===== config.mk =====
export PLATFORM = asap7
export DESIGN_NAME = display_scan_7seg
export DESIGN_NICKNAME = d
export VERILOG_FILES = /design/src/rtl/display_scan_7seg.sv
export SDC_FILE = /design/constraint.sdc
export NUM_CORES = 1
export LEC_CHECK = 0
export BUFFER_PORTS_ARGS = -buffer_cell BUFx2_ASAP7_75t_R
export CAP_MARGIN = 40
export CORE_MARGIN = 1.5
export CORE_UTILIZATION = 33
export CORNER = BC
export DETAILED_ROUTE_END_ITERATION = 10
export HOLD_SLACK_MARGIN = 5.0
export SKIP_CTS_REPAIR_TIMING = 1
export SLEW_MARGIN = 20
export SYNTH_ARGS = -nofsm -noshare
export SYNTH_HDL_FRONTEND = slang
export SYNTH_SLANG_ARGS = --single-unit

===== constraint.sdc =====
# times in ps, capacitances in fF
create_clock -name clk -period 555 [get_ports clk]
set_input_delay 83.25 -clock clk [delete_from_list [all_inputs] [get_ports clk]]
set_output_delay 83.25 -clock clk [all_outputs]
set_load 2 [all_outputs]

===== src/rtl/display_scan_7seg.sv =====
// display_scan_7seg: time-multiplexed 7-segment driver with per-digit even-parity
// checking; a digit that fails parity is replaced by a blinking 'E'.
module display_scan_7seg #(
  parameter int N_DIGITS     = 4,
  parameter int SCAN_DIV     = 1000,
  parameter int BLINK_FRAMES = 64
) (
  input  logic                    clk,
  input  logic                    rst_n,
  input  logic                    load,
  input  logic [5*N_DIGITS-1:0]   code_in,
  input  logic [N_DIGITS-1:0]     par_in,
  input  logic                    clr_err,
  output logic [6:0]              seg,
  output logic [N_DIGITS-1:0]     dig_en,
  output logic [N_DIGITS-1:0]     err_vec,
  output logic                    err_sticky
);
  localparam int IW = N_DIGITS > 1 ? $clog2(N_DIGITS) : 1;
  localparam int SW = SCAN_DIV > 1 ? $clog2(SCAN_DIV) : 1;
  localparam int FW = BLINK_FRAMES > 1 ? $clog2(BLINK_FRAMES) : 1;
  localparam logic [IW-1:0] IDX_MAX   = IW'(N_DIGITS - 1);
  localparam logic [SW-1:0] SCAN_MAX  = SW'(SCAN_DIV - 1);
  localparam logic [FW-1:0] FRAME_MAX = FW'(BLINK_FRAMES - 1);
  logic [IW-1:0]       idx;
  logic [SW-1:0]       scan_cnt;
  logic [FW-1:0]       frame_cnt;
  logic                blink_phase;
  logic [4:0]          bank [N_DIGITS];
  logic [N_DIGITS-1:0] new_err;
  logic [6:0]          seg_nxt;
  logic                scan_tc, idx_tc, frame_tc;
  function automatic logic [6:0] glyph(input logic [4:0] c);
    case (c)
      5'h00: glyph = 7'b1111110;
      5'h01: glyph = 7'b0110000;
      5'h02: glyph = 7'b1101101;
      5'h03: glyph = 7'b1111001;
      5'h04: glyph = 7'b0110011;
      5'h05: glyph = 7'b1011011;
      5'h06: glyph = 7'b1011111;
      5'h07: glyph = 7'b1110000;
      5'h08: glyph = 7'b1111111;
      5'h09: glyph = 7'b1111011;
      5'h0A: glyph = 7'b1110111;
      5'h0B: glyph = 7'b0011111;
      5'h0C: glyph = 7'b1001110;
      5'h0D: glyph = 7'b0111101;
      5'h0E: glyph = 7'b1001111;
      5'h0F: glyph = 7'b1000111;
      5'h11: glyph = 7'b0000001;
      default: glyph = 7'b0000000;
    endcase
  endfunction
  for (genvar i = 0; i < N_DIGITS; i++) begin : g_par
    assign new_err[i] = ^{code_in[5*i +: 5], par_in[i]};
  end
  assign scan_tc  = scan_cnt == SCAN_MAX;
  assign idx_tc   = idx == IDX_MAX;
  assign frame_tc = frame_cnt == FRAME_MAX;
  // Outputs are built from the pre-edge index and bank, giving one cycle of latency.
  always_comb begin
    seg_nxt = err_vec[idx] ? (blink_phase ? 7'b1001111 : 7'b0000000) : glyph(bank[idx]);
  end
  always_ff @(posedge clk or negedge rst_n) begin
    if (!rst_n) begin
      idx         <= '0;
      scan_cnt    <= '0;
      frame_cnt   <= '0;
      blink_phase <= 1'b1;
      seg         <= '0;
      dig_en      <= '0;
      err_vec     <= '0;
      err_sticky  <= 1'b0;
      for (int k = 0; k < N_DIGITS; k++) bank[k] <= 5'h10;
    end else begin
      seg      <= seg_nxt;
      dig_en   <= N_DIGITS'(1) << idx;
      scan_cnt <= scan_tc ? '0 : scan_cnt + 1'b1;
      if (scan_tc) begin
        idx <= idx_tc ? '0 : idx + 1'b1;
        if (idx_tc) begin
          frame_cnt <= frame_tc ? '0 : frame_cnt + 1'b1;
          if (frame_tc) blink_phase <= ~blink_phase;
        end
      end
      if (load) begin
        err_vec <= new_err;
        for (int k = 0; k < N_DIGITS; k++) bank[k] <= code_in[5*k +: 5];
      end
      err_sticky <= (load && |new_err) || (err_sticky && !clr_err);
    end
  end
endmodule


==> run metrics, run 1 <==
FMAX approximately 3400 MHz; Die ar. roughly 210 µm²; share of cells above drive strength 1 0.352; DP Worst Slack roughly 260 ps; outcome complete, no violations; Power Density about 5800 nW/µm²; most used cell along the critical path OR5x1; FF-to-FF End blink_phase; CP endpoint blink_phase; Slew headroom 0.638; Starting Density 0.343; pin count of the biggest net entering global routing 38; die width between 10 and 15 µm; R2R cell count 6; FF-to-FF Start scan_cnt[0]; Worst-path clk slew 22 ps; synthesis-stage register bit count 55; vias in the first global route roughly 2.4k; DRC Markers 0; warnings from Yosys 1; setup TNS 0 ps; CP startpoint scan_cnt[0]; core box area approximately 130 µm²; Tcrit/Tclk final 0.533; Pwr Total between 0.3 and 0.4 mW; port bufs 43; CP Capture Type flop; CP max FO 11; min Tclk post-route between 200 and 300 ps; post-DP HPWL approximately 570 µm; critical path class flop to flop; register area share after synthesis 0.482; Total Nets Final about 410; area grow syn2layout 20.1%; die height 14.4 µm; GRT Total Usage 0.0427; Mapped Cells 288; CTS H-tree depth 2; diode count 0; Final Wtd Congestion 0.520; fillcell total around 650; detailed-route wire length per cell 1.54 µm; drt pass-1 iters 4; RSZ-0062 raised after global routing no; Slew Limit Fails 0; Leakage 25.7 nW; WL final about 700 µm; Detail Route Antenna Nets 0; slowest library cell on the worst path DFFASRHQNx1; Avg Synthesized Cell Area 0.150 µm²; actual slew at the worst max-slew pin around 120 ps; final hold viol count 0; maximum VDD drop ~1.3 mV; routed vias ~2.7k; R2R Setup Slk between 200 and 300 ps; Clk Latency, worst-skew pair 44 ps; Yosys cell types 24; skew final about 3.2 ps; CTS Buffer Depth 2; Post-Syn Area about 43 µm²; first-pass GRT wire length around 1200 µm; CTS Root Cell BUFx4; 1st-iter DRT viols 32; # IOs 44; via/cell ratio ~5.7; Worst EP arrival ~330 ps; Hold Crit Depth 1; max cap viols 0; GRT Residual Overflow 0; slowest stage delay, CP around 55 ps; row cnt just over 40; CP cell instances OR3x1 > OR5x1 > OR4x1 > OR5x1 > OR5x1 > XOR2x2; worst min path class flop to flop; cts bufs inserted 5; # clock sinks 55; Setup Viol. Count Final 0; crit path launch type flop; Final WS setup 259 ps; most frequent cells in the layout DFFASRHQNx1 (55), TIEHIx1 (55), BUFx2 (44); TritonCTS clock tree done; Worst EP required slightly below 600 ps
-- metrics by stage --
stage	hold slack (ps)	utilization	instances	instance area, µm²
after floorplan	36.0	-	342	45.6
after global placement	37.1	0.399	455	50.3
after detailed placement	37.7	0.405	458	51.1
after CTS	38.0	0.412	466	52.0
after global routing	38.4	0.412	466	52.0
final	37.6	0.412	466	52.0
-- how the worst min path moves through the flow --
stage | startpoint | endpoint | slack [ps]
2_1_floorplan | err_sticky | err_sticky | 36
3_3_place_gp | err_sticky | err_sticky | 37
3_5_place_dp | err_sticky | err_sticky | 38
4_1_cts | err_sticky | err_sticky | 38
5_1_grt | clr_err | err_sticky | 38
6_report | err_sticky | err_sticky | 38
-- worst max-delay path, delay by kind of cell (launching register included) --
family,cells,cell delay [ps]
XOR/XNOR,1,25
flip-flops,1,55
AND/OR/NAND/NOR,5,202
-- registers in the layout (all words and copies together), names as in the netlist --
name	count
bank	20
err_vec	4
blink_phase	1
err_sticky	1
frame_cnt	6
scan_cnt	10
dig_en	4
seg	7
idx	2
-- metal layers --
| metal | up-vias | GRT usage | routed length [µm] |
|---|---|---|---|
| M2 | 1480 | 0.105 | 326 |
| M4 | 21 | 0.0186 | 55 |
| M6 | 0 | 0 | 0 |
| M3 | 94 | 0.0745 | 315 |
| M5 | 0 | 0.0129 | 20 |
| M1 | 1075 | - | - |
| M7 | - | 0 | 0 |
-- cell usage after synthesis, drive strengths merged --
cell / number / area (µm²)
OA21: 9 / 0.919
OR4: 5 / 0.510
NAND2: 18 / 1.57
DFFASRHQN: 55 / 20.8
OA211: 16 / 1.87
OR2: 5 / 0.437
OR3: 9 / 0.787
TIEHI: 1 / 0.0437
OAI21: 4 / 0.467
AO221: 1 / 0.146
AND3: 9 / 0.787
AO21: 26 / 2.27
AO31: 1 / 0.233
BUF: 12 / 0.875
AND2: 16 / 1.40
NOR2: 23 / 2.01
OR5: 3 / 0.350
INV: 34 / 1.49
OAI22: 1 / 0.146
AOI21: 4 / 0.467
XNOR2: 24 / 3.85
AND4: 2 / 0.204
XOR2: 9 / 1.44
MAJ: 1 / 0.131
-- where the power goes --
group | switching (mW) | internal [mW] | leakage [nW]
logic | 0.0432 | 0.0476 | 18.9
registers | 0.00639 | 0.120 | 6.11
clock network | 0.0473 | 0.0374 | 0.718
total | 0.0968 | 0.205 | 25.7
-- area by class of cell --
| class | instances | area (µm²) | share of cell area |
|---|---|---|---|
| flip-flops and latches | 55 | 20.8 | 0.401 |
| multi-input cells | 186 | 20.0 | 0.385 |
| repair buffers | 46 | 3.92 | 0.0755 |
| tie cells | 55 | 2.41 | 0.0463 |
| well taps | 82 | 2.39 | 0.0460 |
| inverters | 34 | 1.49 | 0.0286 |
| clock buffers | 7 | 0.816 | 0.0157 |
| clock inverters | 1 | 0.0875 | 0.00168 |
-- logic make-up after synthesis --
logic type | synth area share
AND/OR/NAND/NOR | 0.186
AO/OA/AOI/OAI | 0.151
flip-flops | 0.482
buffers and inverters | 0.0546
XOR/XNOR | 0.122
adder cells (fa/ha/maj) | 0.00303
other | 0.00101
Note: power is estimated with default switching activity, not from simulation.
==> inputs of run 2 (changes only) <==
--- a/config.mk
+++ b/config.mk
@@ -5,6 +5,7 @@
 export SDC_FILE = /design/constraint.sdc
 export NUM_CORES = 1
 export LEC_CHECK = 0
+export ABC_AREA = 1
 export BUFFER_PORTS_ARGS = -buffer_cell BUFx2_ASAP7_75t_R
 export CAP_MARGIN = 40
 export CORE_MARGIN = 1.5
==> constraint.sdc (replaced) <==
# times in ps, capacitances in fF
create_clock -name clk -period 260 [get_ports clk]
set_input_delay 39 -clock clk [delete_from_list [all_inputs] [get_ports clk]]
set_output_delay 39 -clock clk [all_outputs]
set_load 2 [all_outputs]
==> run 2 against run 1 <==
  * Sequential share of layout area is 4.8 points lower
  * Design area is 13% higher
  * Largest power group unchanged
  * Via count rose by 16%
  * Synthesized cell count increased by 23%
  * First-iteration DRC count rose by 69%
  * Total power grew 120%
  * Critical path depth is 4 higher
  * Critical path type unchanged
  * Largest cell class is now multi-input combinational cells
  * Sequential power up 120%
  * Area after synthesis rose by 15%
  * Fmax rose by 32%
==> run metrics, run 2 <==
Detail Route Antenna Nets 0 (unchanged); Hold EP bank[19]; source of the worst hold timing path code_in[4]; skew final 3.92 ps (+0.758 ps); R2R cell count 10 (+4); critical path class flop to flop; vias in the first global route 2,863 (+18%); register area share after synthesis 0.420 (-0.0616); top post-synthesis cells by area DFFASRHQNx1 (42%), NOR2x1 (9.9%), XOR2x2 (8.4%), NAND2x1 (6.2%), OAI21x1 (5.6%); diode count 0 (unchanged); post-synth top area cell DFFASRHQNx1; Adder-Cell Fraction of Synth Area 0 (-0.00303); die width 15.3 µm (+5.6%); most frequent cells in the layout BUFx2 (60), NOR2x1 (56), DFFASRHQNx1 (55), TIEHIx1 (55), INVx1 (54); Compound-Gate Fraction of Synth Area 0.165 (+0.0145); Post-Syn Area 49.6 µm² (+15%); Clk Latency, worst-skew pair 46 ps (+2 ps); RSZ-0062 raised after global routing no; Worst EP arrival 255 ps (-73 ps); sw frac 0.354 (+0.0336); detailed-route wire length per cell 1.48 µm (-3.8%); CTS Root Cell BUFx4; placed instance area 56.8 µm² (+11%); # clock sinks 55 (unchanged); NetSw 0.238 mW (+150%); area fraction of the dominant cell type after synthesis 0.420 (-0.0616); CTS H-tree depth 2 (unchanged); R2R Setup Slk 37 ps (-222 ps); Hold Crit Depth 2 (+1); TritonCTS clock tree done; Clock power frac 0.275 (-0.005); Reg area 20.8 µm² (unchanged); Slew headroom 0.674 (+0.0365); 1st-iter DRT viols 54 (+69%); Die ar. 233 µm² (+12%); setup TNS 0 ps (unchanged); warnings from Yosys 1 (unchanged); core box area 145 µm² (+15%); Setup Viol. Count Final 0 (unchanged); Leakage 28.3 nW (+10%); routed vias 3,095 (+16%); fillcell total 739 (+14%); Biggest register bank; FF-to-FF End seg[0]; simple-gate share of the synthesized area 0.237 (+0.0505); post-DP HPWL 653 µm (+15%); cts bufs inserted 5 (unchanged); Starting Density 0.342 (-0.000852); die height 15.3 µm (+5.6%); Synth Flop Type DFFASRHQNx1; largest family of logic cells by synthesized area simple AND/OR/NAND/NOR gates; port bufs 43 (unchanged); leading cell type in the layout, fill and taps excluded BUFx2; Avg Synthesized Cell Area 0.140 µm² (-6.7%); WL final 827 µm (+15%); Total Nets Final 498 (+21%); list of most frequent post-synthesis cells NOR2x1 (56), DFFASRHQNx1 (55), INVx1 (54), NAND2x1 (35), AO21x1 (29); max FFs per register 20 (unchanged); CP cell instances BUFx3 > NOR2x2 > INVx1 > AOI21x1 > NOR2x2 > NAND2x2 > INVx1 > NAND2x1 > AOI21x1 > OAI21x1; DRC Markers 0 (unchanged); Yosys cell types 27 (+13%); Tcrit/Tclk final 0.859 (+0.326); maximum VDD drop 3.03 mV (+140%); CP max FO 19 (+8); Internal 0.434 mW (+110%); Worst EP required 291 ps (-296 ps); FMAX 4480 MHz (+32%); Final Wtd Congestion 0.505 (-3.0%); outcome complete, no violations; Logic pwr share 0.317 (+0.016); area occupied by multi-input gates 24.8 µm² (+24%); CP top delay family simple AND/OR/NAND/NOR gates; Worst-path clk slew 23 ps (about the same); row cnt 44 (+7.3%); final hold viol count 0 (unchanged); fin util 0.407 (-0.00530); final non-filler cell area 59.0 µm² (+13%); worst min path class input port to flop; FF-to-FF Start idx[0]; slowest library cell on the worst path DFFASRHQNx1; min Tclk post-route 223 ps (-72.5 ps); Mapped Cells 354 (+23%); crit path launch type flop; first-pass GRT wire length 1380 µm (+18%); synthesis-stage register bit count 55 (unchanged); Power Density 11,400 nW/µm² (+96%); Slew Limit Fails 0 (unchanged); max cap viols 0 (unchanged); share of cells above drive strength 1 0.263 (-0.0883); GRT Residual Overflow 0 (unchanged); drt pass-1 iters 2 (-2); XOR/XNOR Fraction of Synth Area 0.0970 (-0.0253); # IOs 44 (unchanged); via/cell ratio 5.54 (-3.4%); count leader, synth NOR2x1; CP Capture Type flop; slowest stage delay, CP 48 ps (-6 ps); pin count of the biggest net entering global routing 33 (-13%); register share of total power 0.408 (-0.011); Largest regs bank (20), scan_cnt (10), seg (7); worst path bufs/invs 3 (+3); GRT Total Usage 0.0461 (+0.00339); CTS Buffer Depth 2 (unchanged); Async S/R FF share, synth 1.00 (unchanged); actual slew at the worst max-slew pin 104 ps (-11.7 ps); area grow syn2layout 18.9%
-- run 2: cell types whose count changed after synthesis, moves of 16 or more --
cell     delta
OAI21x1    +20
OA211x2    -16
NAND2x1    +17
INVx1      +20
XNOR2x2    -20
XOR2x2     +17
NOR2x1     +33
-- run 2: logic make-up (layout without fill, tap and decap cells) --
group / count (synthesis) / after routing
AO/OA/AOI/OAI: 76 / 76
other: 1 / 55
AND/OR/NAND/NOR: 124 / 124
XOR/XNOR: 30 / 30
buffers and inverters: 68 / 131
flip-flops: 55 / 55
-- run 2: worst max path at each step --
stage,from,endpoint,slack (ps),depth (start not counted)
2_1_floorplan,idx[0],seg[1],69,9
3_3_place_gp,idx[0],seg[0],45,10
3_5_place_dp,idx[0],seg[0],42,10
4_1_cts,idx[0],seg[0],37,10
5_1_grt,idx[0],seg[0],25,10
6_report,idx[0],seg[0],37,10
-- run 2: cell type report --
type / count / share of cell area
repair buffers: 65 / 0.0816
well taps: 88 / 0.0435
multi-input cells: 230 / 0.420
clock inverters: 1 / 0.00148
tie cells: 55 / 0.0408
inverters: 58 / 0.0445
flip-flops and latches: 55 / 0.354
clock buffers: 7 / 0.0146
-- run 2: power by group through the flow --
stage	Sequential, mW	Clock, mW	Combinational [mW]
after detailed placement	0.281	0	0.210
after floorplan	0.279	0	0.162
after global routing	0.276	0.199	0.227
final	0.274	0.185	0.213
after global placement	0.281	0	0.209
after CTS	0.274	0.189	0.211
-- run 2: metrics by stage --
| step | total power, mW | cells | hold slack (ps) | setup slack (ps) |
|---|---|---|---|---|
| after floorplan | 0.441 | 408 | 13.2 | 68.7 |
| after detailed placement | 0.492 | 534 | 38.0 | 42.4 |
| after global routing | 0.701 | 559 | 5.49 | 25.5 |
| after global placement | 0.490 | 534 | 36.6 | 45.1 |
| final | 0.672 | 559 | 7.10 | 36.7 |
| after CTS | 0.674 | 542 | 4.33 | 37.5 |
-- run 2: worst reg2reg max path, stage delays in order, from the launching register on --
cell	delay [ps]
DFFASRHQNx1	48
BUFx3	35
NOR2x2	19
INVx1	9
AOI21x1	13
NOR2x2	23
NAND2x2	19
INVx1	12
NAND2x1	11
AOI21x1	10
OAI21x1	10
-- run 2: metal layers --
metal	global-route usage	wire, µm	up-vias
M1	-	-	1269
M2	0.108	357	1715
M3	0.0822	388	91
M4	0.0215	58	20
M5	0.0145	22	0
M6	0	0	0
M7	0	0	-
==> inputs of run 3 (changes only) <==
--- a/config.mk
+++ b/config.mk
@@ -13,6 +13,7 @@
 export CORNER = BC
 export DETAILED_ROUTE_END_ITERATION = 10
 export HOLD_SLACK_MARGIN = 5.0
+export PLACE_DENSITY = 0.48
 export SKIP_CTS_REPAIR_TIMING = 1
 export SLEW_MARGIN = 20
 export SYNTH_ARGS = -nofsm -noshare
==> constraint.sdc (replaced) <==
# times in ps, capacitances in fF
create_clock -name clk -period 210 [get_ports clk]
set_input_delay 31.5 -clock clk [delete_from_list [all_inputs] [get_ports clk]]
set_output_delay 31.5 -clock clk [all_outputs]
set_load 2 [all_outputs]
==> run 3 against run 2 <==
  * Worst setup slack worse by 34 ps
  * Design area is 2.3% higher
  * Non-clock buffer count up 17
  * Largest power group unchanged
  * Highest routed layer unchanged
  * Wire length up 7.7%
  * Critical path type unchanged
  * Fmax is 7.5% higher
  * Global-route usage increased by 0.31 points
  * Count of clock-buffer cells in the layout down 1
==> run metrics, run 3 (synthesis gave the netlist of run 2 again) <==
pin count of the biggest net entering global routing 31 (-6.1%); Worst EP arrival 239 ps (-15 ps); row cnt 44 (unchanged); CP endpoint seg[0]; share of cells above drive strength 1 0.287 (+0.0242); Logic pwr share 0.331 (+0.014); Pwr Total 0.823 mW (+22%); max cap viols 0 (unchanged); first-pass GRT wire length 1460 µm (+5.8%); Detail Route Antenna Nets 0 (unchanged); Clk Latency, worst-skew pair 46 ps (about the same); outcome complete, no violations; fin util 0.416 (+0.00945); diode count 0 (unchanged); Power Density 13,600 nW/µm² (+20%); R2R cell count 10 (unchanged); DP Worst Slack 7.50 ps (-34.9 ps); M4 GRT Util 0.0202 (-0.00137); R2R Setup Slk 2 ps (-34 ps); post-DP HPWL 692 µm (+6.1%); CP startpoint idx[0]; min Tclk post-route 208 ps (-15.5 ps); sw frac 0.364 (+0.00984); Worst EP required 242 ps (-50 ps); drt pass-1 iters 2 (unchanged); RSZ-0062 raised after global routing yes; crit path launch type flop; cts bufs inserted 5 (unchanged); Worst-path clk slew 22 ps (about the same); die height 15.3 µm (unchanged); WL final 891 µm (+7.7%); Setup Viol. Count Final 0 (unchanged); Leakage 29.9 nW (+5.6%); Clock power frac 0.257 (-0.018); FF-to-FF End seg[0]; routed vias 3,114 (+0.61%); CP Capture Type flop; die width 15.3 µm (unchanged); vias in the first global route 3,001 (+4.8%); NetSw 0.299 mW (+26%); TritonCTS clock tree done; Slew Limit Fails 0 (unchanged); max FFs per register 20 (unchanged); Die ar. 233 µm² (unchanged); Internal 0.523 mW (+21%); worst min path class input port to async pin; final hold viol count 0 (unchanged); leading cell type in the layout, fill and taps excluded BUFx2; register share of total power 0.412 (+0.004); Final Wtd Congestion 0.528 (+4.7%); FMAX 4810 MHz (+7.5%); Slew headroom 0.692 (+0.0179); actual slew at the worst max-slew pin 98.5 ps (-5.73 ps); critical path class flop to flop; detailed-route wire length per cell 1.55 µm (+4.7%); M3 usage 0.0990 (+0.0169); Final WS setup 2.23 ps (-34.5 ps); Top Usage Layer GRT M2; # IOs 44 (unchanged); core box area 145 µm² (unchanged); Largest regs bank (20), scan_cnt (10), seg (7); # clock sinks 55 (unchanged); maximum VDD drop 4.07 mV (+35%); hold_ws 9.77 ps (+2.66 ps); GRT Total Usage 0.0492 (+0.00307); CTS H-tree depth 2 (unchanged); CP max FO 16 (-3); area grow syn2layout 21.6%; FF-to-FF Start idx[0]; Tcrit/Tclk final 0.989 (+0.131); CTS Buffer Depth 2 (unchanged); grt M2 use 0.108 (-0.000590); Biggest register bank; GRT Residual Overflow 0 (unchanged); skew final 3.28 ps (-0.636 ps); Starting Density 0.342 (unchanged); Total Nets Final 515 (+3.4%); DRC Markers 0 (unchanged); most frequent cells in the layout BUFx2 (65), NOR2x1 (56), DFFASRHQNx1 (55), TIEHIx1 (55), INVx1 (54); via/cell ratio 5.42 (-2.2%); 1st-iter DRT viols 24 (-56%); CTS Root Cell BUFx4; port bufs 43 (unchanged)
## run 3: cell count changes in the layout (fill, tap and decap cells not counted), sizes merged
| cell | delta |
|---|---|
| BUF | +16 |
## run 3: metrics by stage
| step | std cells | setup TNS, ps | instance area, µm² |
|---|---|---|---|
| after CTS | 547 | 0 | 58.2 |
| after global placement | 540 | 0 | 57.4 |
| final | 575 | 0 | 60.3 |
| after global routing | 575 | -12.1 | 60.3 |
| after floorplan | 408 | 0 | 52.0 |
| after detailed placement | 540 | 0 | 57.4 |
## run 3: cell type report
cell class,instances,area [µm²]
well taps,88,2.57
flip-flops and latches,55,20.8
clock buffers,6,0.685
clock inverters,1,0.102
repair buffers,82,6.34
tie cells,55,2.41
inverters,58,2.62
multi-input cells,230,24.8
fillers,751,84.7
## run 3: metal layers
layer	vias up	wire length, µm
M7	-	0
M6	0	0
M5	0	26
M4	22	49
M3	87	445
M2	1703	371
M1	1302	-
## run 3: critical path: stages, from the launching register on
cell and delay, ps:
DFFASRHQNx1 54, BUFx6f 26, NOR2x1 15, INVx1 9
AOI21x1 13, NOR2x2 17, NAND2x2 14, INVx1 12
NAND2x1 11, AOI21x1 10, OAI21x1 10
## run 3: power groups by stage
stage | sequential [mW] | clock [mW] | combinational, mW
floorplan | 0.346 | 0 | 0.201
global placement | 0.349 | 0 | 0.264
detailed placement | 0.348 | 0 | 0.265
CTS | 0.340 | 0.221 | 0.265
global route | 0.341 | 0.230 | 0.290
finish | 0.339 | 0.212 | 0.272
## run 3: worst min path at each step
stage / endpoint / slack (ps)
6_report: idx[0] / 10
5_1_grt: bank[11] / 7
4_1_cts: bank[11] / -4
3_5_place_dp: scan_cnt[0] / 37
3_3_place_gp: scan_cnt[0] / 37
2_1_floorplan: bank[14] / 6
